===== config.mk =====
export PLATFORM = asap7
export DESIGN_NAME = axis_receiver_flat
export DESIGN_NICKNAME = d
export VERILOG_FILES = /design/src/rtl/axis_pkg.sv /design/src/rtl/axis_if.sv /design/src/rtl/axis_sync_fifo.sv /design/src/rtl/axis_receiver.sv /design/src/flat_wrapper.sv
export SDC_FILE = /design/constraint.sdc
export NUM_CORES = 1
export LEC_CHECK = 0
export ABC_AREA = 1
export BUFFER_PORTS_ARGS = -buffer_cell BUFx3_ASAP7_75t_R
export CAP_MARGIN = 20
export CORE_AREA = 1 1 27.5 27.7
export CORNER = WC
export CTS_CLUSTER_SIZE = 40
export DETAILED_ROUTE_END_ITERATION = 8
export DIE_AREA = 0 0 28.5 28.7
export GPL_ROUTABILITY_DRIVEN = 1
export MAX_ROUTING_LAYER = M5
export PLACE_DENSITY = 0.79
export SYNTH_ARGS = -nofsm -noshare
export SYNTH_HDL_FRONTEND = slang
export SYNTH_SLANG_ARGS = --single-unit

===== constraint.sdc =====
# times in ps, capacitances in fF
create_clock -name ACLK -period 1425 [get_ports ACLK]
set_clock_uncertainty 20 [all_clocks]
set_input_delay 213.75 -clock ACLK [delete_from_list [all_inputs] [get_ports ACLK]]
set_output_delay 213.75 -clock ACLK [all_outputs]
set_load 1 [all_outputs]

===== src/rtl/axis_pkg.sv =====
`default_nettype none
// ============================================================================
// Package     : axis_pkg
// Description : Shared AXI4-Stream definitions: error-flag bit positions and
//               the TKEEP/TSTRB width helper used by the transmitter, the
//               receiver and the monitor.
// Contents    : AXIS_ERR_* bit indices into err_flags, AXIS_ERR_W,
//               keep_width(tdata_w)
// Revision    : 1.0 - initial release
// ============================================================================
package axis_pkg;

  localparam int AXIS_ERR_VALID_DROP = 0;
  localparam int AXIS_ERR_UNSTABLE   = 1;
  localparam int AXIS_ERR_KEEP_STRB  = 2;
  localparam int AXIS_ERR_W          = 3;

  // One TKEEP/TSTRB bit per TDATA byte.
  function automatic int keep_width(input int tdata_w);
    return tdata_w / 8;
  endfunction

endpackage : axis_pkg
`default_nettype wire


===== src/rtl/axis_if.sv =====
`default_nettype none
// ============================================================================
// Interface   : axis_if
// Description : AXI4-Stream channel bundle between one transmitter and one
//               receiver.
// Modports    : master - drives TVALID and the payload, samples TREADY
//               slave  - samples TVALID and the payload, drives TREADY
// Signals     : TVALID, TREADY, TDATA, TKEEP, TSTRB, TLAST, TID, TDEST, TUSER
// Revision    : 1.0 - initial release
// ============================================================================
interface axis_if
  import axis_pkg::*;
#(
  parameter int TDATA_WIDTH = 8,
  parameter int TID_WIDTH   = 8,
  parameter int TDEST_WIDTH = 8,
  parameter int TUSER_WIDTH = 1
);

  localparam int KW = keep_width(TDATA_WIDTH);

  logic                   TVALID;
  logic                   TREADY;
  logic [TDATA_WIDTH-1:0] TDATA;
  logic [KW-1:0]          TKEEP;
  logic [KW-1:0]          TSTRB;
  logic                   TLAST;
  logic [TID_WIDTH-1:0]   TID;
  logic [TDEST_WIDTH-1:0] TDEST;
  logic [TUSER_WIDTH-1:0] TUSER;

  modport master (
    output TVALID, TDATA, TKEEP, TSTRB, TLAST, TID, TDEST, TUSER,
    input  TREADY
  );

  modport slave (
    input  TVALID, TDATA, TKEEP, TSTRB, TLAST, TID, TDEST, TUSER,
    output TREADY
  );

endinterface : axis_if
`default_nettype wire


===== src/rtl/axis_sync_fifo.sv =====
`default_nettype none
// ============================================================================
// Module      : axis_sync_fifo
// Description : Generic first-word-fall-through synchronous FIFO. The head
//               entry is always visible on dout while the FIFO is not empty.
// Ports       : clk, rst      - clock, synchronous active-high reset (flush)
//               push, din     - write request and data (ignored when full)
//               pop           - remove head entry (ignored when empty)
//               dout          - head entry
//               full, empty   - occupancy flags
//               level         - number of stored entries (0..DEPTH)
// Revision    : 1.0 - initial release
// ============================================================================
module axis_sync_fifo #(
  parameter int WIDTH = 8,
  parameter int DEPTH = 16
) (
  input  wire logic                     clk,
  input  wire logic                     rst,
  input  wire logic                     push,
  input  wire logic [WIDTH-1:0]         din,
  input  wire logic                     pop,
  output      logic [WIDTH-1:0]         dout,
  output      logic                     full,
  output      logic                     empty,
  output      logic [$clog2(DEPTH):0]   level
);

  localparam int AW = $clog2(DEPTH);
  localparam int LW = AW + 1;

  logic [WIDTH-1:0] r_mem [DEPTH];
  logic [AW-1:0]    r_wr_ptr;
  logic [AW-1:0]    r_rd_ptr;
  logic [LW-1:0]    r_level;

  logic w_do_push;
  logic w_do_pop;

  assign full      = (r_level == LW'(DEPTH));
  assign empty     = (r_level == '0);
  assign level     = r_level;
  assign w_do_push = push && !full;
  assign w_do_pop  = pop && !empty;
  assign dout      = r_mem[r_rd_ptr];

  // Pointers wrap naturally because DEPTH is a power of two.
  always_ff @(posedge clk) begin
    if (rst) begin
      r_wr_ptr <= '0;
      r_rd_ptr <= '0;
      r_level  <= '0;
    end else begin
      if (w_do_push) r_wr_ptr <= r_wr_ptr + AW'(1);
      if (w_do_pop)  r_rd_ptr <= r_rd_ptr + AW'(1);
      case ({w_do_push, w_do_pop})
        2'b10:   r_level <= r_level + LW'(1);
        2'b01:   r_level <= r_level - LW'(1);
        default: r_level <= r_level;
      endcase
    end
  end

  // Storage is not reset; a flush only needs the pointers cleared.
  always_ff @(posedge clk) begin
    if (w_do_push) r_mem[r_wr_ptr] <= din;
  end

endmodule : axis_sync_fifo
`default_nettype wire


===== src/rtl/axis_receiver.sv =====
`default_nettype none
// ============================================================================
// Module      : axis_receiver
// Description : AXI4-Stream slave. Accepts beats into an FWFT buffer, presents
//               them on a valid/ready consumer port, throttles TREADY with a
//               rotating mask, checks transmitter protocol rules and counts
//               completed frames.
// Ports       : ACLK, ARESET          - clock, synchronous active-high reset
//               s_axis (axis_if.slave)- incoming stream
//               out_valid/out_ready   - consumer handshake
//               out_data..out_user    - head beat fields
//               thr_en, thr_pattern   - TREADY throttling enable and mask
//               err_clr, err_flags    - sticky protocol errors and clear
//               frame_count           - accepted TLAST beats (wrapping)
//               fifo_level            - buffered beats
// Revision    : 1.0 - initial release
// ============================================================================
module axis_receiver
  import axis_pkg::*;
#(
  parameter int TDATA_WIDTH = 8,
  parameter int TDEST_WIDTH = 8,
  parameter int TUSER_WIDTH = 1,
  parameter int TID_WIDTH   = 8,
  parameter int FIFO_DEPTH  = 16,
  localparam int KW         = keep_width(TDATA_WIDTH),
  localparam int LVL_W      = $clog2(FIFO_DEPTH) + 1
) (
  input  wire logic                   ACLK,
  input  wire logic                   ARESET,
  axis_if.slave                       s_axis,
  output      logic                   out_valid,
  input  wire logic                   out_ready,
  output      logic [TDATA_WIDTH-1:0] out_data,
  output      logic [KW-1:0]          out_keep,
  output      logic [KW-1:0]          out_strb,
  output      logic                   out_last,
  output      logic [TID_WIDTH-1:0]   out_id,
  output      logic [TDEST_WIDTH-1:0] out_dest,
  output      logic [TUSER_WIDTH-1:0] out_user,
  input  wire logic                   thr_en,
  input  wire logic [7:0]             thr_pattern,
  input  wire logic                   err_clr,
  output      logic [AXIS_ERR_W-1:0]  err_flags,
  output      logic [31:0]            frame_count,
  output      logic [LVL_W-1:0]       fifo_level
);

  localparam int ENTRY_W = TDATA_WIDTH + 2*KW + 1 + TID_WIDTH + TDEST_WIDTH + TUSER_WIDTH;

  logic [ENTRY_W-1:0]    w_beat;
  logic [ENTRY_W-1:0]    w_head;
  logic                  w_full;
  logic                  w_empty;
  logic                  w_tready;
  logic                  w_accept;
  logic                  w_pop;
  logic [AXIS_ERR_W-1:0] w_err_set;

  logic [2:0]            r_idx;
  logic                  r_stalled;
  logic [ENTRY_W-1:0]    r_stall_beat;
  logic [AXIS_ERR_W-1:0] r_err;
  logic [31:0]           r_frame_count;

  assign w_beat = {s_axis.TDATA, s_axis.TKEEP, s_axis.TSTRB, s_axis.TLAST,
                   s_axis.TID, s_axis.TDEST, s_axis.TUSER};

  // TREADY never looks at TVALID, so the transmitter cannot form a loop.
  assign w_tready      = !ARESET && !w_full && (!thr_en || thr_pattern[r_idx]);
  assign s_axis.TREADY = w_tready;
  assign w_accept      = s_axis.TVALID && w_tready;

  assign out_valid = !w_empty;
  assign w_pop     = out_valid && out_ready;
  assign {out_data, out_keep, out_strb, out_last, out_id, out_dest, out_user} = w_head;

  axis_sync_fifo #(
    .WIDTH (ENTRY_W),
    .DEPTH (FIFO_DEPTH)
  ) u_fifo (
    .clk   (ACLK),
    .rst   (ARESET),
    .push  (w_accept),
    .din   (w_beat),
    .pop   (w_pop),
    .dout  (w_head),
    .full  (w_full),
    .empty (w_empty),
    .level (fifo_level)
  );

  // Throttle mask index: runs only while throttling, parked at bit 0 otherwise.
  always_ff @(posedge ACLK) begin
    if (ARESET)      r_idx <= 3'd0;
    else if (thr_en) r_idx <= r_idx + 3'd1;
    else             r_idx <= 3'd0;
  end

  // Remember a refused beat so the next cycle can verify it was held.
  always_ff @(posedge ACLK) begin
    if (ARESET) begin
      r_stalled    <= 1'b0;
      r_stall_beat <= '0;
    end else begin
      r_stalled <= s_axis.TVALID && !w_tready;
      if (s_axis.TVALID && !w_tready) r_stall_beat <= w_beat;
    end
  end

  always_comb begin
    w_err_set                      = '0;
    w_err_set[AXIS_ERR_VALID_DROP] = r_stalled && !s_axis.TVALID;
    w_err_set[AXIS_ERR_UNSTABLE]   = r_stalled && s_axis.TVALID && (w_beat != r_stall_beat);
    w_err_set[AXIS_ERR_KEEP_STRB]  = w_accept && (|(s_axis.TSTRB & ~s_axis.TKEEP));
  end

  // A new error in the same cycle as a clear survives the clear.
  always_ff @(posedge ACLK) begin
    if (ARESET) r_err <= '0;
    else        r_err <= (err_clr ? '0 : r_err) | w_err_set;
  end

  always_ff @(posedge ACLK) begin
    if (ARESET)                        r_frame_count <= 32'd0;
    else if (w_accept && s_axis.TLAST) r_frame_count <= r_frame_count + 32'd1;
  end

  assign err_flags   = r_err;
  assign frame_count = r_frame_count;

endmodule : axis_receiver
`default_nettype wire

===== src/flat_wrapper.sv =====
// flat-port wrapper written by rule: the top's interface ports become plain ports
module axis_receiver_flat import axis_pkg::*;
#(
  parameter int TDATA_WIDTH = 8,
  parameter int TDEST_WIDTH = 8,
  parameter int TUSER_WIDTH = 1,
  parameter int TID_WIDTH   = 8,
  parameter int FIFO_DEPTH  = 16,
  localparam int KW         = keep_width(TDATA_WIDTH),
  localparam int LVL_W      = $clog2(FIFO_DEPTH) + 1
)
  (ACLK, ARESET, out_valid, out_ready, out_data, out_keep, out_strb, out_last, out_id, out_dest, out_user, thr_en, thr_pattern, err_clr, err_flags, frame_count, fifo_level, s_axis_TVALID, s_axis_TDATA, s_axis_TKEEP, s_axis_TSTRB, s_axis_TLAST, s_axis_TID, s_axis_TDEST, s_axis_TUSER, s_axis_TREADY);
  axis_if #(.TDATA_WIDTH(TDATA_WIDTH), .TID_WIDTH(TID_WIDTH), .TDEST_WIDTH(TDEST_WIDTH), .TUSER_WIDTH(TUSER_WIDTH)) s_axis_i ();
  input  wire logic ACLK;
  input  wire logic ARESET;
  output      logic out_valid;
  input  wire logic out_ready;
  output      logic [TDATA_WIDTH-1:0] out_data;
  output      logic [KW-1:0] out_keep;
  output      logic [KW-1:0] out_strb;
  output      logic out_last;
  output      logic [TID_WIDTH-1:0] out_id;
  output      logic [TDEST_WIDTH-1:0] out_dest;
  output      logic [TUSER_WIDTH-1:0] out_user;
  input  wire logic thr_en;
  input  wire logic [7:0] thr_pattern;
  input  wire logic err_clr;
  output      logic [AXIS_ERR_W-1:0] err_flags;
  output      logic [31:0] frame_count;
  output      logic [LVL_W-1:0] fifo_level;
  input wire logic [$bits(s_axis_i.TVALID)-1:0] s_axis_TVALID;
  input wire logic [$bits(s_axis_i.TDATA)-1:0] s_axis_TDATA;
  input wire logic [$bits(s_axis_i.TKEEP)-1:0] s_axis_TKEEP;
  input wire logic [$bits(s_axis_i.TSTRB)-1:0] s_axis_TSTRB;
  input wire logic [$bits(s_axis_i.TLAST)-1:0] s_axis_TLAST;
  input wire logic [$bits(s_axis_i.TID)-1:0] s_axis_TID;
  input wire logic [$bits(s_axis_i.TDEST)-1:0] s_axis_TDEST;
  input wire logic [$bits(s_axis_i.TUSER)-1:0] s_axis_TUSER;
  output wire logic [$bits(s_axis_i.TREADY)-1:0] s_axis_TREADY;
  assign s_axis_i.TVALID = s_axis_TVALID;
  assign s_axis_i.TDATA = s_axis_TDATA;
  assign s_axis_i.TKEEP = s_axis_TKEEP;
  assign s_axis_i.TSTRB = s_axis_TSTRB;
  assign s_axis_i.TLAST = s_axis_TLAST;
  assign s_axis_i.TID = s_axis_TID;
  assign s_axis_i.TDEST = s_axis_TDEST;
  assign s_axis_i.TUSER = s_axis_TUSER;
  assign s_axis_TREADY = s_axis_i.TREADY;
  axis_receiver #(.TDATA_WIDTH(TDATA_WIDTH), .TDEST_WIDTH(TDEST_WIDTH), .TUSER_WIDTH(TUSER_WIDTH), .TID_WIDTH(TID_WIDTH), .FIFO_DEPTH(FIFO_DEPTH)) u_core (.ACLK(ACLK), .ARESET(ARESET), .s_axis(s_axis_i), .out_valid(out_valid), .out_ready(out_ready), .out_data(out_data), .out_keep(out_keep), .out_strb(out_strb), .out_last(out_last), .out_id(out_id), .out_dest(out_dest), .out_user(out_user), .thr_en(thr_en), .thr_pattern(thr_pattern), .err_clr(err_clr), .err_flags(err_flags), .frame_count(frame_count), .fifo_level(fifo_level));
endmodule

===== asap7_excerpts/config.mk =====
# Excerpt of asap7/config.mk
# The design's config.mk overrides what is set with ?=.
export DONT_USE_CELLS          = *x1p*_ASAP7* *xp*_ASAP7*
export DONT_USE_CELLS          += SDF* ICG*
export IO_PLACER_H             ?= M4
export IO_PLACER_V             ?= M5
export PLACE_DENSITY ?= 0.60
export MIN_ROUTING_LAYER       ?= M2
export MIN_CLK_ROUTING_LAYER   ?= M4
export MAX_ROUTING_LAYER       ?= M7

===== asap7_excerpts/tech.lef =====
# Excerpt of asap7/lef/asap7_tech_1x_201209.lef
LAYER M2
  TYPE ROUTING ;
  DIRECTION HORIZONTAL ;
  WIDTH 0.018 ;
  PITCH 0.045 0.036 ;
END M2
LAYER M3
  TYPE ROUTING ;
  DIRECTION VERTICAL ;
  PITCH 0.036 ;
  WIDTH 0.018 ;
END M3
LAYER M4
  TYPE ROUTING ;
  DIRECTION HORIZONTAL ;
  PITCH 0.048 ;
  WIDTH 0.024 ;
END M4
LAYER M5
  TYPE ROUTING ;
  DIRECTION VERTICAL ;
  PITCH 0.048 ;
  WIDTH 0.024 ;
END M5
LAYER M6
  TYPE ROUTING ;
  DIRECTION HORIZONTAL ;
  PITCH 0.064 ;
  WIDTH 0.032 ;
END M6
LAYER M7
  TYPE ROUTING ;
  DIRECTION VERTICAL ;
  PITCH 0.064 ;
  WIDTH 0.032 ;
  TYPE ROUTING ;
  DIRECTION VERTICAL ;
END M7
# Excerpt of asap7/lef/asap7sc7p5t_28_R_1x_220121a.lef
SITE asap7sc7p5t
  CLASS CORE ;
  SIZE 0.054 BY 0.270 ;
END asap7sc7p5t

===== asap7_excerpts/setRC.tcl =====
# Excerpt of asap7/setRC.tcl
# kohm/um and fF/um, for estimates until the routed wires are extracted.
set_layer_rc -layer M2 -resistance 4.62311E-02 -capacitance 1.84542E-01
set_layer_rc -layer M3 -resistance 3.63251E-02 -capacitance 1.53955E-01
set_layer_rc -layer M4 -resistance 2.03083E-02 -capacitance 1.89434E-01
set_layer_rc -layer M5 -resistance 1.93005E-02 -capacitance 1.71593E-01
set_layer_rc -layer M6 -resistance 1.18619E-02 -capacitance 1.76146E-01
set_layer_rc -layer M7 -resistance 1.25311E-02 -capacitance 1.47030E-01
set_wire_rc -signal -resistance 3.23151E-02 -capacitance 1.73323E-01
set_wire_rc -clock -resistance 5.13971E-02 -capacitance 1.44549E-01

===== asap7_excerpts/cells.lib =====
/* Excerpt of the cell library that the flow read, with its values unchanged. It holds, for a
   selection of cell families, the type with the most instances after synthesis of run 1. It also
   covers part of the worst setup path after synthesis of run 1. Some of that path's arcs have their
   delay table, with only the index points near the path's slews and loads. All files have the units
   and conditions of the first. Other cells, attributes and tables are omitted. */
/* asap7/lib/NLDM/asap7sc7p5t_AO_RVT_SS_nldm_211120.lib.gz */
library (asap7sc7p5t_AO_RVT_SS_nldm_211120) {
  delay_model : table_lookup;
  capacitive_load_unit (1,ff);
  leakage_power_unit : "1pW";
  time_unit : "1ps";
  voltage_unit : "1V";
  input_threshold_pct_fall : 50;
  input_threshold_pct_rise : 50;
  nom_temperature : 100;
  nom_voltage : 0.63;
  output_threshold_pct_fall : 50;
  output_threshold_pct_rise : 50;
  slew_lower_threshold_pct_fall : 10;
  slew_lower_threshold_pct_rise : 10;
  slew_upper_threshold_pct_fall : 90;
  slew_upper_threshold_pct_rise : 90;
  operating_conditions (PVT_0P63V_100C) {
    process : 1;
    temperature : 100;
    voltage : 0.63;
  }
  lu_table_template (delay_template_7x7_x1) {
    variable_1 : input_net_transition;
    variable_2 : total_output_net_capacitance;
  }
  cell (AO21x1_ASAP7_75t_R) {
    area : 0.08748;
    leakage_power () {
      value : 1595.57;
    }
    pin (Y) {
      direction : output;
      function : "(A1 * A2) + (B)";
    }
    pin (A1) {
      direction : input;
      capacitance : 0.514506;
    }
    pin (A2) {
      direction : input;
      capacitance : 0.528252;
    }
    pin (B) {
      direction : input;
      capacitance : 0.529141;
    }
  }
  cell (AOI21x1_ASAP7_75t_R) {
    area : 0.11664;
    pin (Y) {
      direction : output;
      function : "(!A1 * !B) + (!A2 * !B)";
      timing () {
        related_pin : "A2";
        timing_sense : negative_unate;
        timing_type : combinational;
        cell_rise (delay_template_7x7_x1) {
          index_1 ("40, 80");
          index_2 ("2.88, 5.76");
          values ( \
            "37.7186, 55.9967", \
            "46.445, 66.3129" \
          );
        }
      }
    }
    pin (A1) {
      direction : input;
      capacitance : 1.02945;
    }
    pin (A2) {
      direction : input;
      capacitance : 0.885352;
    }
    pin (B) {
      direction : input;
      capacitance : 1.06635;
    }
  }
}
/* asap7/lib/NLDM/asap7sc7p5t_INVBUF_RVT_SS_nldm_220122.lib.gz */
library (asap7sc7p5t_INVBUF_RVT_SS_nldm_211120) {
  lu_table_template (delay_template_7x7_x1) {
    variable_1 : input_net_transition;
    variable_2 : total_output_net_capacitance;
  }
  cell (BUFx2_ASAP7_75t_R) {
    area : 0.0729;
    leakage_power () {
      value : 1885.9;
    }
    pin (Y) {
      direction : output;
      function : "A";
    }
    pin (A) {
      direction : input;
      capacitance : 0.5065;
    }
  }
  cell (INVx1_ASAP7_75t_R) {
    area : 0.04374;
    pin (Y) {
      direction : output;
      function : "!A";
      timing () {
        related_pin : "A";
        timing_sense : negative_unate;
        timing_type : combinational;
        cell_rise (delay_template_7x7_x1) {
          index_1 ("20, 40, 80");
          index_2 ("1.44, 2.88");
          values ( \
            "20.0288, 29.3156", \
            "26.8262, 36.9058", \
            "36.0015, 49.924" \
          );
        }
      }
    }
    pin (A) {
      direction : input;
      capacitance : 0.578766;
    }
  }
}
/* asap7/lib/NLDM/asap7sc7p5t_SEQ_RVT_SS_nldm_220123.lib */
library (asap7sc7p5t_SEQ_RVT_SS_nldm_220123) {
  cell (DFFHQNx1_ASAP7_75t_R) {
    area : 0.2916;
    leakage_power () {
      value : 3148.24;
    }
    pin (QN) {
      direction : output;
      function : "IQN";
    }
    pin (CLK) {
      direction : input;
      capacitance : 0.446638;
    }
    pin (D) {
      direction : input;
      capacitance : 0.524726;
    }
    ff (IQN,IQNN) {
      clocked_on : "CLK";
      next_state : "!D";
    }
  }
}
/* asap7/lib/NLDM/asap7sc7p5t_SIMPLE_RVT_SS_nldm_211120.lib.gz */
library (asap7sc7p5t_SIMPLE_RVT_SS_nldm_211120) {
  lu_table_template (delay_template_7x7_x1) {
    variable_1 : input_net_transition;
    variable_2 : total_output_net_capacitance;
  }
  cell (AND2x2_ASAP7_75t_R) {
    area : 0.08748;
    pin (Y) {
      direction : output;
      function : "(A * B)";
      timing () {
        related_pin : "B";
        timing_sense : positive_unate;
        timing_type : combinational;
        cell_fall (delay_template_7x7_x1) {
          index_1 ("10, 20, 40");
          index_2 ("1.44, 2.88");
          values ( \
            "30.1334, 34.8366", \
            "33.7086, 38.4094", \
            "40.9098, 45.5245" \
          );
        }
      }
    }
    pin (A) {
      direction : input;
      capacitance : 0.447496;
    }
    pin (B) {
      direction : input;
      capacitance : 0.490388;
    }
  }
  cell (NAND2x1_ASAP7_75t_R) {
    area : 0.08748;
    leakage_power () {
      value : 1019.9;
    }
    pin (Y) {
      direction : output;
      function : "(!A) + (!B)";
    }
    pin (A) {
      direction : input;
      capacitance : 0.924899;
    }
    pin (B) {
      direction : input;
      capacitance : 0.924444;
    }
  }
  cell (NOR2x1_ASAP7_75t_R) {
    area : 0.08748;
    leakage_power () {
      value : 1352.53;
    }
    pin (Y) {
      direction : output;
      function : "(!A * !B)";
      timing () {
        related_pin : "A";
        timing_sense : negative_unate;
        timing_type : combinational;
        cell_fall (delay_template_7x7_x1) {
          index_1 ("20, 40, 80");
          index_2 ("0.72, 1.44");
          values ( \
            "17.4058, 21.118", \
            "23.6587, 28.3449", \
            "32.5823, 38.8807" \
          );
        }
      }
    }
    pin (A) {
      direction : input;
      capacitance : 0.940205;
    }
    pin (B) {
      direction : input;
      capacitance : 0.955654;
    }
  }
}

# Yosys cells after proc, flatten, opt, wreduce, memory -nomap -nowiden
# Memory sizes are Yosys's and may differ from the RTL's. A register that Yosys moved wholly into a read port is not among the register bits.
# Index checks and enable logic that the tools add are counted.
# classes
addsub	6
n_mux	8
bitwise	4
n_eq_ne	4
n_lt_le_gt_ge	1
reduce_logical	22
# ops
op	count
32-bit by 1-bit adder with 32-bit output, second input constant	1
28-bit inequality test	1
1-bit logical AND	12
5-bit case mux with 2 select lines	1
4-bit by 1-bit adder with 4-bit output, second input constant	2
4-bit two-way mux	2
1-bit logical NOT	6
5-bit by 1-bit adder with 5-bit output, second input constant	1
5-bit equality test, second input constant	1
5-bit logical NOT	1
5-bit by 1-bit subtractor with 5-bit output, second input constant	1
3-bit by 4-bit less-than comparator with 1-bit output, second input constant	1
3-bit by 1-bit adder with 3-bit output, second input constant	1
1-bit binary-select mux with 3-bit select	1
1-bit two-way mux	3
3-bit two-way mux	1
3-bit bitwise OR	1
2-bit by 1-bit equality test with 1-bit output, second input constant	1
2-bit equality test, second input constant	1
1-bit inverter	2
2-bit nonzero test	1
2-bit OR reduction	1
1-bit bitwise AND	1
1-bit logical OR	1
# totals
output_inout_bits	70
word_cells	54
reg_bits	80
in_bits	42
n_memories	1
ramBits	448
# mem_list
name	words	width	rd	rd_ports_with_merged_regs	wr	line_no	text
u_core.u_fifo.r_mem	16	28	1	1	1	axis_sync_fifo.sv:32	logic [WIDTH-1:0] r_mem [DEPTH];

# Longest topological paths before layout
# Gate-level depths: netlist of run 1.
# depth
ltp_word	8
depth_mapped	16
ltp_nobuf	16

# By module
# From an unflattened synthesis of run 1, not the netlist that was laid out.
# unflattened
hier_cells	3185
area_unflattened_um2	402.029
# modules_own_cells
module	cells_per_inst	instances	seq_area_each_um2	area_each_um2
axis_sync_fifo	2682	1	135.594	338.037
axis_receiver	503	1	19.537	63.992

# Worst setup path before layout of run 1
# OpenSTA, ideal clock, no wires.
# synth_timing
path_type	input to register
from	in thr_pattern[5]
to	reg u_core.u_fifo.r_level[3] (netlist: u_core.u_fifo.level[3])
t_arrival_ps	649.2
n_path_buf	0
setup_ps	30.0
t_required_ps	1375.0
path_slack_ps	725.8
stages	15
cell_sequence	OR2x2 > NAND3x1 > INVx1 > OAI21x1 > AOI21x1 > AOI21x1 > FAx1 > INVx1 > FAx1 > INVx1 > NOR2x1 > NAND2x1 > OAI21x1 > AND2x2 > NOR2x1
# synth_via
elab_chain_len	8
elab_cells_between_ends	10
cone_classes	eq/ne (2); mux (3); reduce/logical (5)
# synth_rtl
item	line_no	text
start, declared	flat_wrapper.sv:26	input wire logic [7:0] thr_pattern;
1-bit binary-select mux with 3-bit select (*)	axis_receiver.sv:70	assign w_tready = !ARESET && !w_full && (!thr_en || thr_pattern[r_idx]);
1-bit two-way mux (not written as such) (*)	axis_receiver.sv:70	
1-bit logical OR (*)	axis_receiver.sv:70	
1-bit logical AND (*)	axis_receiver.sv:70	
net s_axis_TREADY	flat_wrapper.sv:39	output wire logic [$bits(s_axis_i.TREADY)-1:0] s_axis_TREADY;
1-bit logical AND (*)	axis_receiver.sv:72	assign w_accept = s_axis.TVALID && w_tready;
1-bit logical AND (*)	axis_sync_fifo.sv:43	assign w_do_push = push && !full;
2-bit by 1-bit equality test with 1-bit output / 2-bit equality test (equally long branches)	axis_sync_fifo.sv:56	case ({w_do_push, w_do_pop})
5-bit case mux with 2 select lines / 2-bit nonzero test (equally long branches)	n/a	
end signal, assigned	axis_sync_fifo.sv:57	2'b10: r_level <= r_level + LW'(1);
end signal, assigned	axis_sync_fifo.sv:58	2'b01: r_level <= r_level - LW'(1);
end signal, assigned	axis_sync_fifo.sv:59	default: r_level <= r_level;
end, declared	axis_sync_fifo.sv:35	logic [LW-1:0] r_level;
# Mark *: on every way through the listed nets, which the timed path passes. The rest lies on a longest branch. The select of a mux whose other input is x is not followed.
# A chain may end at the register's enable or synchronous reset.

# Cells and area after synthesis of run 1, for the excerpt's cell types
# synth_cells_by_type
cell	count	total_area_um2
AO21x1	713	62.373
DFFHQNx1	532	155.131
NOR2x1	303	26.506
BUFx2	274	19.975
NAND2x1	245	21.433
AOI21x1	188	21.928
INVx1	68	2.974
AND2x2	10	0.875
types not in the excerpt (30)	772	105.559
all cells	3105	416.755

# Cell delays on the worst setup path before layout of run 1
# OpenSTA, ideal clock, no wires.
# synth_path_start
path_type	input to register
input_arrival_ps	213.8
# synth_path_arcs
cell	pins	edge_in_out	input_slew_ps	output_load_fF	arc_delay_ps	out_arrival_ps
OR2x2	B -> Y	fall -> fall	0.0	1.21	32.6	246.4
NAND3x1	A -> Y	fall -> rise	17.7	1.60	24.6	271.0
INVx1	A -> Y	rise -> fall	42.4	0.87	19.5	290.5
OAI21x1	A2 -> Y	fall -> rise	19.8	1.02	20.8	311.3
AOI21x1	A1 -> Y	rise -> fall	27.7	3.36	30.4	341.7
AOI21x1	A2 -> Y	fall -> rise	40.8	4.15	46.0	387.7
FAx1	CI -> CON	rise -> fall	73.4	1.08	44.3	432.0
INVx1	A -> Y	fall -> rise	51.5	1.90	33.0	465.0
FAx1	CI -> CON	rise -> fall	40.4	0.58	30.5	495.5
INVx1	A -> Y	fall -> rise	43.4	1.84	30.5	526.0
NOR2x1	A -> Y	rise -> fall	37.2	0.89	23.9	549.9
NAND2x1	A -> Y	fall -> rise	26.2	1.17	25.5	575.4
OAI21x1	B -> Y	rise -> fall	33.5	1.36	23.2	598.6
AND2x2	B -> Y	fall -> fall	28.9	0.94	35.3	633.9
NOR2x1	A -> Y	fall -> rise	13.4	0.52	15.3	649.2
# synth_capture
t_arrival_ps	649.2
t_required_ps	1375.0
path_slack_ps	725.8

==> results of run 1 <==
-- cell type report --
| cell class | instances | area (um2) | area share |
|---|---|---|---|
| Inverter | 70 | 3.21 | 0.00778 |
| Sequential cell | 532 | 155 | 0.376 |
| Timing Repair Buffer | 153 | 13.7 | 0.0333 |
| Clock inverter | 8 | 0.787 | 0.00191 |
| Tap cell | 246 | 7.17 | 0.0174 |
| Multi-Input combinational cell | 2126 | 220 | 0.534 |
| Clock buffer | 45 | 12.0 | 0.0290 |
-- final timing paths --
path	startpoint	to	slack, ps	depth (start not counted)
worst max register to register	u_core.r_idx[0]	u_core.u_fifo.r_mem[1][8]	513	10
worst max-delay path	flip-flop	out_id[6]	320	8
worst min register to register	u_core.frame_count[1]	u_core.frame_count[1]	67	1
worst min-delay path	u_core.frame_count[1]	u_core.frame_count[1]	67	1
-- logic make-up after synthesis --
family / Yosys count / share of synthesized area
buffers and inverters: 447 / 0.0991
adders and majority gates: 2 / 0.000980
AOI/OAI and AO/OA: 1046 / 0.241
and+or+nand+nor: 1041 / 0.272
DFF: 532 / 0.372
xor gates and xnor gates: 37 / 0.0143
-- sequential cells by signal, summed over array words and instances (netlist names), named ones only --
name / count
u_core.u_fifo.r_mem: 448
u_core.r_idx: 3
u_core.u_fifo.r_wr_ptr: 4
u_core.frame_count: 32
u_core.u_fifo.r_rd_ptr: 4
u_core.err_flags: 3
u_core.r_stalled: 1
u_core.r_stall_beat: 28
u_core.u_fifo.level: 5
-- critical path: cells and delay by family, from the launching register on --
kind | cells | cell delay [ps]
compound gates | 3 | 140
buf+inv | 3 | 319
flops | 1 | 173
simple gates | 2 | 58
-- power by group --
| part | total, W | leakage [nW] | switching, W | internal (W) |
|---|---|---|---|---|
| registers | 0.000435 | 1710 | 0.0000249 | 0.000408 |
| logic | 0.000309 | 2840 | 0.000168 | 0.000139 |
| clock network | 0.000264 | 269 | 0.000122 | 0.000141 |
| total | 0.00101 | 4820 | 0.000315 | 0.000688 |
-- per-layer routing --
| metal | GRT usage | wire (um) | up-vias |
|---|---|---|---|
| M1 | - | - | 10060 |
| M6 | - | 0 | 0 |
| M5 | 0.0147 | 155 | 0 |
| M2 | 0.281 | 3040 | 14690 |
| M3 | 0.253 | 4190 | 1495 |
| M4 | 0.0190 | 827 | 172 |
| M7 | - | 0 | - |
-- cells in the mapped netlist (all sizes together) --
cell / instances / share of area
FA: 2 / 0.00098
AND4: 11 / 0.0027
NAND2: 309 / 0.074
AO32: 28 / 0.0078
OA211: 28 / 0.0078
OAI22: 1 / 0.00035
XOR2: 34 / 0.013
DFFHQN: 532 / 0.37
OAI21: 22 / 0.0062
AOI211: 1 / 0.00042
AND5: 3 / 0.00084
BUF: 377 / 0.092
AOI22: 1 / 0.00035
XNOR2: 3 / 0.0012
AO21: 743 / 0.16
OR2: 5 / 0.0010
OA21: 34 / 0.0083
AOI21: 188 / 0.053
NAND3: 236 / 0.091
INV: 70 / 0.0074
NOR2: 306 / 0.065
AND2: 10 / 0.0021
AND3: 63 / 0.014
NOR3: 9 / 0.0035
OR3: 86 / 0.018
OR4: 3 / 0.00073
-- per-stage QoR --
step	hold WS (ps)	instances	setup WS (ps)
6_report	66.8	3180	320
5_1_grt	65.0	3180	297
4_1_cts	66.3	3180	326
3_5_place_dp	66.1	3127	381
3_3_place_gp	65.2	3127	400
2_1_floorplan	62.3	3105	726
==> reports/results.ini, run 1 <==
[outcome]
status = finished, final reports clean

[yosys]
ys_types = 38
synth.yosys.seq_area_share = 0.372
syn_avg_cell_area_um2 = 0.134
synth-seq-cells = 532
synthCells = 3105
yosys_warnings = 1
syn_nets = 3149
netlist_area_um2 = 417

[setup_path]
required_ps = 1191
startpoint_type = flip-flop
cp_slowest_cell = DFFHQNx3
crit_path_max_incr_delay_ps = 173
worstPathCellList = INVx4, BUFx3, AO21x1, AO21x1, AND3x1, NOR2x1, AO32x1, BUFx3
cp-end-kind = output port
crit_type = reg -> out
cp_max_fo = 59
arrival_ps = 871

[cells_and_area]
final_cell_mix = AO21x1, DFFHQNx1, NOR2x1, NAND2x1, NAND3x1
mostFrequentLayoutCell = AO21x1
fillers = 3412
syn2layout_area_growth_pct = -1.05
fin_nets = 2956
final_area_um2 = 412
drive_gt1_frac = 0.148
antennaDiodeCount = 0
utilization = 0.589

[pwr]
p_leak_nw = 4820
max-vdd-ir-drop_mv = 1.70
power.density_nw_per_um2 = 2450
totalPowerFinal_w = 0.00101

[clock_tree]
cts_made_buffers = 29
h-tree-depth = 1
clkSlewWorstSetupHoldPaths_ps = 27
cts_tree = built
cts_buffer_depth = 3
cts_resized = 0
ctsHoldBuffers = 0
root_buffer = BUFx8
cts_setup_buffers = 0
cts.sink_count = 532
clkLatencyLatePin_ps = 149

[detailed_routing]
vias_per_cell = 8.31
vias = 26417
drt-pass1-iter-count = 4
finalWirelength_um = 8220
drc = 0
drt_iter0_drc = 821
ant_nets = 0
wl_per_cell_um = 2.58

[die]
core_area_um2 = 700
dieWidth_um = 28.5
io_pins = 112
fp.dieArea_um2 = 818
fp-row-count = 98
die_h_um = 28.7
start_util = 0.595

[sta]
setup_viol = 0
max_slew_margin = 0.105
min_period_ps = 1105
fin_crit_sh = 0.775
max_freq_ghz = 0.905
fin_setup_tns_ps = 0
slew_viol_final = 0
rsz0062_at_grt = no
tightest_slew_ps = 286
hold_viol_final = 0

[global_routing]
grt-ovfl-total = 0
grt_max_degree = 89
grt_pass1_wl_um = 12900
grt_pass1_vias = 24589
grt.total_usage = 0.153

[placement]
dp_hpwl_um = 4960
io_buffers = 111
dpl_cell_area_um2 = 400
gp_congestion = 0.603

[min_path]
holdCritPathClass = reg -> reg

[flow_run]
drv_cap = 0

Note: power is estimated with default switching activity, not from simulation.
==> run 2: changes to the inputs <==
==> constraint.sdc (replaced) <==
# times in ps, capacitances in fF
create_clock -name ACLK -period 1094 [get_ports ACLK]
set_clock_uncertainty 20 [all_clocks]
set_input_delay 164.1 -clock ACLK [delete_from_list [all_inputs] [get_ports ACLK]]
set_output_delay 164.1 -clock ACLK [all_outputs]
set_load 1 [all_outputs]
==> run 2 against run 1 <==
Via count rose by 0.58%. Critical path type unchanged. Clock power is 27% higher. Power increased by 30%. Setup slack worse by 200 ps. Critical endpoint is now out_id[7]. Sequential power is 30% higher. Flip-flop and latch count unchanged. Die area is the same. Combinational power rose by 31%. Utilization increased by 0.22 points. Global-route usage fell by 0.15 points. Worst hold slack lost 42 ps. First-iteration DRC count is 16% lower.
==> reports/results.ini, run 2 (synthesized netlist as in run 1, its figures left out) <==
[outcome]
status = finished, final reports clean  ; unchanged

[die]
start_util = 0.595  ; unchanged
fp.dieArea_um2 = 818  ; unchanged
io_pins = 112  ; unchanged
die_h_um = 28.7  ; unchanged
fp-row-count = 98  ; unchanged
core_area_um2 = 700  ; unchanged
dieWidth_um = 28.5  ; unchanged

[clock_tree]
root_buffer = BUFx8  ; unchanged
cts_made_buffers = 30  ; was 29
cts_setup_buffers = 0  ; unchanged
h-tree-depth = 1  ; unchanged
ctsHoldBuffers = 0  ; unchanged
cts_tree = built  ; unchanged
cts_buffer_depth = 3  ; unchanged
clkSlewWorstSetupHoldPaths_ps = 24  ; was 27 ps
cts_resized = 0  ; unchanged
cts.sink_count = 532  ; unchanged
clkLatencyLatePin_ps = 149  ; about the same

[min_path]
holdCritPathClass = in -> reg  ; was reg -> reg

[cells_and_area]
fillers = 3370  ; was 3412
fin_nets = 2970  ; was 2956
regMostFlops = u_core.u_fifo.r_mem  ; unchanged
antennaDiodeCount = 0  ; unchanged
final_cell_mix = AO21x1, DFFHQNx1, NOR2x1, NAND2x1, NAND3x1  ; unchanged
drive_gt1_frac = 0.153  ; was 0.148
largest_register_ffs = 448  ; unchanged
syn2layout_area_growth_pct = -0.675  ; was -1.05%
mostFrequentLayoutCell = AO21x1  ; unchanged

[detailed_routing]
vias_per_cell = 8.31  ; about the same
finalWirelength_um = 8200  ; was 8220 um
ant_nets = 0  ; unchanged
vias = 26569  ; was 26417
drt-pass1-iter-count = 6  ; was 4
drt_iter0_drc = 689  ; was 821
drc = 0  ; unchanged
wl_per_cell_um = 2.56  ; was 2.58 um

[placement]
gp_congestion = 0.595  ; was 0.603
io_buffers = 111  ; unchanged
dp_hpwl_um = 5020  ; was 4960 um

[global_routing]
grt_pass1_wl_um = 12800  ; was 12900 um
grt.total_usage = 0.152  ; was 0.153
grt_max_degree = 77  ; was 89
grt-ovfl-total = 0  ; unchanged
grt_pass1_vias = 24307  ; was 24589

[sta]
max_freq_ghz = 1.03
max_slew_margin = 0.157  ; was 0.105
tightest_slew_ps = 270  ; was 286 ps
slew_viol_final = 0  ; unchanged
rsz0062_at_grt = no  ; unchanged
fin_crit_sh = 0.892
fin_setup_tns_ps = 0  ; unchanged
setup_viol = 0  ; unchanged
min_period_ps = 976
hold_viol_final = 0  ; unchanged

[pwr]
p_leak_nw = 4870  ; was 4820 nW
max-vdd-ir-drop_mv = 1.83  ; was 1.70 mV
totalPowerFinal_w = 0.00131  ; was 0.00101 W
power.density_nw_per_um2 = 3160  ; was 2450 nW/um2

[setup_path]
cp_max_fo = 54  ; was 59
cp-end-kind = output port  ; unchanged
crit_type = reg -> out  ; unchanged
startpoint_type = flip-flop  ; unchanged
required_ps = 910  ; was 1191 ps
arrival_ps = 791  ; was 871 ps

[flow_run]
drv_cap = 0  ; unchanged

==> run 2: power breakdown <==
group          internal (W)  switching (W)
sequential         0.000532      0.0000317
clock              0.000180       0.000156
combinational      0.000182       0.000220
==> run 2: worst max-delay path, stage by stage (launching register included) <==
cell	delay, ps
DFFHQNx3	176
INVx4	131
BUFx3	112
AO21x1	45
AO21x1	27
NAND2x1	14
OA21x2	35
AO32x1	58
BUFx3	36
==> run 2: worst paths after layout <==
check	startpoint	to	slack [ps]	depth (start not counted)
hold reg to reg	u_core.frame_count[1]	u_core.frame_count[1]	66	1
setup reg to reg	u_core.r_idx[0]	u_core.u_fifo.r_mem[9][15]	277	10
hold / removal	thr_en	u_core.r_idx[0]	25	2
setup / recovery	flip-flop	out_id[7]	118	8
==> run 2: cell type report <==
class | count | area, um2 | area share
sequential | 532 | 155 | 0.375
multi-input combinational | 2126 | 220 | 0.532
clock buffer | 55 | 12.3 | 0.0297
clock inverter | 1 | 0.350 | 0.000845
timing repair buffer | 166 | 15.4 | 0.0372
tap | 246 | 7.17 | 0.0173
inverter | 70 | 3.21 | 0.00775
==> run 2: routing by layer <==
metal	vias to the layer above	global-route usage	share of wire	wire length, um
M3	1551	0.245	0.50	4120
M7	-	-	0	0
M5	0	0.0135	0.016	135
M2	14766	0.288	0.38	3080
M6	0	-	0	0
M4	162	0.0173	0.10	851
M1	10090	-	-	-
==> run 2: per-stage QoR <==
| step | worst slack (ps) | hold slack [ps] | util | std cells | instance area (um2) |
|---|---|---|---|---|---|
| after floorplan | 444 | 62.3 | - | 3105 | 417 |
| after global placement | 286 | 65.1 | 0.573 | 3140 | 401 |
| after detailed placement | 283 | 66.0 | 0.573 | 3140 | 401 |
| after CTS | 122 | 18.9 | 0.591 | 3196 | 414 |
| after global routing | 97.6 | 17.7 | 0.591 | 3196 | 414 |
| final | 118 | 25.0 | 0.591 | 3196 | 414 |
==> run 3: changes to the inputs <==
--- a/config.mk
+++ b/config.mk
@@ -8,14 +8,16 @@
 export ABC_AREA = 1
 export BUFFER_PORTS_ARGS = -buffer_cell BUFx3_ASAP7_75t_R
 export CAP_MARGIN = 20
-export CORE_AREA = 1 1 27.5 27.7
+export CORE_AREA = 1 1 29.5 29.7
 export CORNER = WC
 export CTS_CLUSTER_SIZE = 40
 export DETAILED_ROUTE_END_ITERATION = 8
-export DIE_AREA = 0 0 28.5 28.7
+export DIE_AREA = 0 0 30.5 30.7
 export GPL_ROUTABILITY_DRIVEN = 1
 export MAX_ROUTING_LAYER = M5
-export PLACE_DENSITY = 0.79
+export PLACE_DENSITY = 0.68
 export SYNTH_ARGS = -nofsm -noshare
 export SYNTH_HDL_FRONTEND = slang
+export SYNTH_HIERARCHICAL = 1
+export SYNTH_MINIMUM_KEEP_SIZE = 0
 export SYNTH_SLANG_ARGS = --single-unit
==> run 3 against run 2 <==
Via count rose by 2.7%. Sequential power is 2% higher. Fmax shrank 2.0%. Critical path type unchanged. Critical endpoint is now out_data[3]. Largest cell class unchanged. Largest power group unchanged.
==> reports/results.ini, run 3 <==
[outcome]
status = finished, final reports clean  ; unchanged

[detailed_routing]
drc = 0  ; unchanged
ant_nets = 0  ; unchanged
wl_per_cell_um = 2.75  ; was 2.56 um
m4_length_um = 839  ; was 851 um
wl_m3_um = 4730  ; was 4120 um
vias = 27295  ; was 26569
drt-pass1-iter-count = 4  ; was 6
finalWirelength_um = 9360  ; was 8200 um
drt-m2-wl_um = 3590  ; was 3080 um
drt_iter0_drc = 509  ; was 689
vias_per_cell = 8.02  ; was 8.31

[pwr]
max-vdd-ir-drop_mv = 1.66  ; was 1.83 mV
power_switching_w = 0.000448  ; was 0.000408 W
p_sw_frac = 0.315  ; was 0.312
power.density_nw_per_um2 = 3450  ; was 3160 nW/um2
internal-power_w = 0.000968  ; was 0.000893 W
p_comb_frac = 0.344  ; was 0.310
p_leak_nw = 5400  ; was 4870 nW
power_frac_clock = 0.250  ; was 0.257
power_frac_seq = 0.405  ; was 0.433

[placement]
dp_hpwl_um = 5790  ; was 5020 um
io_buffers = 111  ; unchanged
gp_congestion = 0.622  ; was 0.595
dpl.cell_count = 3348  ; was 3140

[yosys]
synth_most_common_cell = OAI21x1  ; was AO21x1
syn_avg_cell_area_um2 = 0.126  ; was 0.134 um2
yosys_warnings = 34  ; was 1
syn_nets = 3229  ; was 3149
synth-seq-cells = 532  ; unchanged
ys_types = 31  ; was 38
synth.yosys.seq_area_share = 0.386  ; was 0.372
synth_top_cells_by_count = OAI21x1, AO21x1, DFFHQNx1  ; was AO21x1, DFFHQNx1, NOR2x1
netlist_area_um2 = 402  ; was 417 um2
yosysTopAreaCellShare = 0.386  ; was 0.372
synth_area_leaders = DFFHQNx1, OAI21x1, AO21x1  ; was DFFHQNx1, AO21x1, NAND3x1
synth_area_leader_cell = DFFHQNx1  ; unchanged
synthCells = 3185  ; was 3105
async_flop_share = 0  ; unchanged
synth_ff_type = DFFHQNx1  ; unchanged

[global_routing]
grt_pass1_wl_um = 14000  ; was 12800 um
grt_pass1_vias = 24935  ; was 24307
grt.total_usage = 0.154  ; was 0.152
grt-ovfl-total = 0  ; unchanged
grt_max_degree = 82  ; was 77

[setup_path]
path_delay_family = buffers and inverters  ; unchanged
required_ps = 910  ; about the same
startpoint_type = flip-flop  ; unchanged
cp_common_cell = AO21x1
arrival_ps = 811  ; was 791 ps
cp-end-kind = output port  ; unchanged
worstReg2RegStart = u_core/u_fifo/level[3]  ; was u_core.r_idx[0]
worstPathCellList = INVx4, BUFx5, AO21x1, AO21x1, AND3x1, OAI22x1, BUFx3  ; was INVx4, BUFx3, AO21x1, AO21x1, NAND2x1, OA21x2, AO32x1, BUFx3
cp_num_buf_inv = 3  ; unchanged
cp_slowest_cell = DFFHQNx3  ; unchanged
crit_path_max_incr_delay_ps = 180  ; was 176 ps
crit_type = reg -> out  ; unchanged
cp_max_fo = 73  ; was 54

[clock_tree]
cts_buffer_depth = 3  ; unchanged
clkSlewWorstSetupHoldPaths_ps = 25  ; was 24 ps
cts_resized = 0  ; unchanged
root_buffer = BUFx8  ; unchanged
cts_tree = built  ; unchanged
ctsHoldBuffers = 0  ; unchanged
clkLatencyLatePin_ps = 152  ; was 149 ps
cts_setup_buffers = 0  ; unchanged
h-tree-depth = 1  ; unchanged
cts.sink_count = 532  ; unchanged
cts_made_buffers = 30  ; unchanged

[cells_and_area]
fin_cells = 3403  ; was 3196
largest_register_ffs = 448  ; unchanged
utilization = 0.506  ; was 0.591
fillers = 4123  ; was 3370
regMostFlops = u_core/u_fifo/r_mem  ; was u_core.u_fifo.r_mem
syn2layout_area_growth_pct = 2.55  ; was -0.675%
final_cell_mix = OAI21x1, AO21x1, DFFHQNx1, INVx1, NOR2x1  ; was AO21x1, DFFHQNx1, NOR2x1, NAND2x1, NAND3x1
mostFrequentLayoutCell = OAI21x1  ; was AO21x1
fin_nets = 3158  ; was 2970
drive_gt1_frac = 0.132  ; was 0.153
antennaDiodeCount = 0  ; unchanged

[die]
io_pins = 112  ; unchanged
start_util = 0.494  ; was 0.595
fp.dieArea_um2 = 936  ; was 818 um2
die_h_um = 30.7  ; was 28.7 um
fp-row-count = 106  ; was 98
core_area_um2 = 814  ; was 700 um2
dieWidth_um = 30.5  ; was 28.5 um

[sta]
max_slew_margin = 0.114  ; was 0.157
setup_viol = 0  ; unchanged
min_period_ps = 995  ; was 976 ps
max_freq_ghz = 1.00  ; was 1.03 GHz
fin_setup_tns_ps = 0  ; unchanged
tightest_slew_ps = 283  ; was 270 ps
fin_crit_sh = 0.910  ; was 0.892
rsz0062_at_grt = no  ; unchanged
hold_viol_final = 0  ; unchanged
slew_viol_final = 0  ; unchanged

[min_path]
holdCritPathClass = in -> reg  ; unchanged
min_from = thr_en  ; unchanged

[flow_run]
drv_cap = 0  ; unchanged

==> run 3: cell count changes after synthesis, moves of 30 or more <==
cell,before,now
AO21x1,713,624
NAND2x2,64,5
INVx1,68,378
BUFx2,274,166
NAND2x1,245,88
AND2x2,10,57
OR3x1,86,13
AOI21x1,188,71
NAND3x1,236,7
OAI21x1,22,626
AO21x2,30,0
==> run 3: worst paths after layout <==
| path | end | slack, ps | cells past startpoint |
|---|---|---|---|
| setup / recovery | out_data[3] | 99 | 7 |
| setup reg to reg | u_core/u_fifo/level[3] | 141 | 16 |
| hold reg to reg | u_core/r_stall_beat[0] | 62 | 1 |
| hold / removal | u_core/r_idx[0] | 25 | 2 |
==> run 3: worst reg2reg max path, delay by kind of cell (launching register included) <==
family,cells,stage delay [ps]
buf+inv,2,79
compound gates,4,221
xor+xnor,1,54
flops,1,121
simple gates,7,316
fa+ha+maj,2,124
==> run 3: cell type report <==
type	instances	area, um2	area share
timing repair buffer	164	14.9	0.0361
clock inverter	6	0.758	0.00184
multi-input combinational	2005	204	0.495
tap	266	7.76	0.0188
clock buffer	49	12.8	0.0310
sequential	532	155	0.377
inverter	381	16.9	0.0410
==> run 3: layer usage <==
layer,track usage,part of all wire
M7,-,0
M6,-,0
M5,0.0139,0.021
M4,0.0164,0.090
M3,0.255,0.51
M2,0.284,0.38
==> run 3: cell families (layout without fill, tap and decap cells) <==
group / after synthesis / count (layout) / share of synthesized area
xor gates and xnor gates: 54 / 54 / 0.0215
buffers and inverters: 648 / 600 / 0.107
AOI/OAI and AO/OA: 1414 / 1414 / 0.365
adders and majority gates: 2 / 2 / 0.00102
and+or+nand+nor: 535 / 535 / 0.120
DFF: 532 / 532 / 0.386
==> run 3: power groups by stage <==
| stage | combinational [W] | sequential [W] | clock [W] |
|---|---|---|---|
| after floorplan | 0.000405 | 0.000583 | 0 |
| after global placement | 0.000484 | 0.000591 | 0 |
| after detailed placement | 0.000488 | 0.000591 | 0 |
| after CTS | 0.000489 | 0.000576 | 0.000358 |
| after global routing | 0.000512 | 0.000578 | 0.000370 |
| final | 0.000490 | 0.000576 | 0.000356 |
==> run 3: through the flow <==
step	setup slack [ps]	area, um2	power (W)	hold WS (ps)
3_5_place_dp	135	399	0.00108	62.1
6_report	98.8	412	0.00142	24.7
4_1_cts	111	412	0.00142	19.3
2_1_floorplan	280	402	0.000988	58.8
5_1_grt	82.1	412	0.00146	17.3
3_3_place_gp	153	399	0.00107	60.9
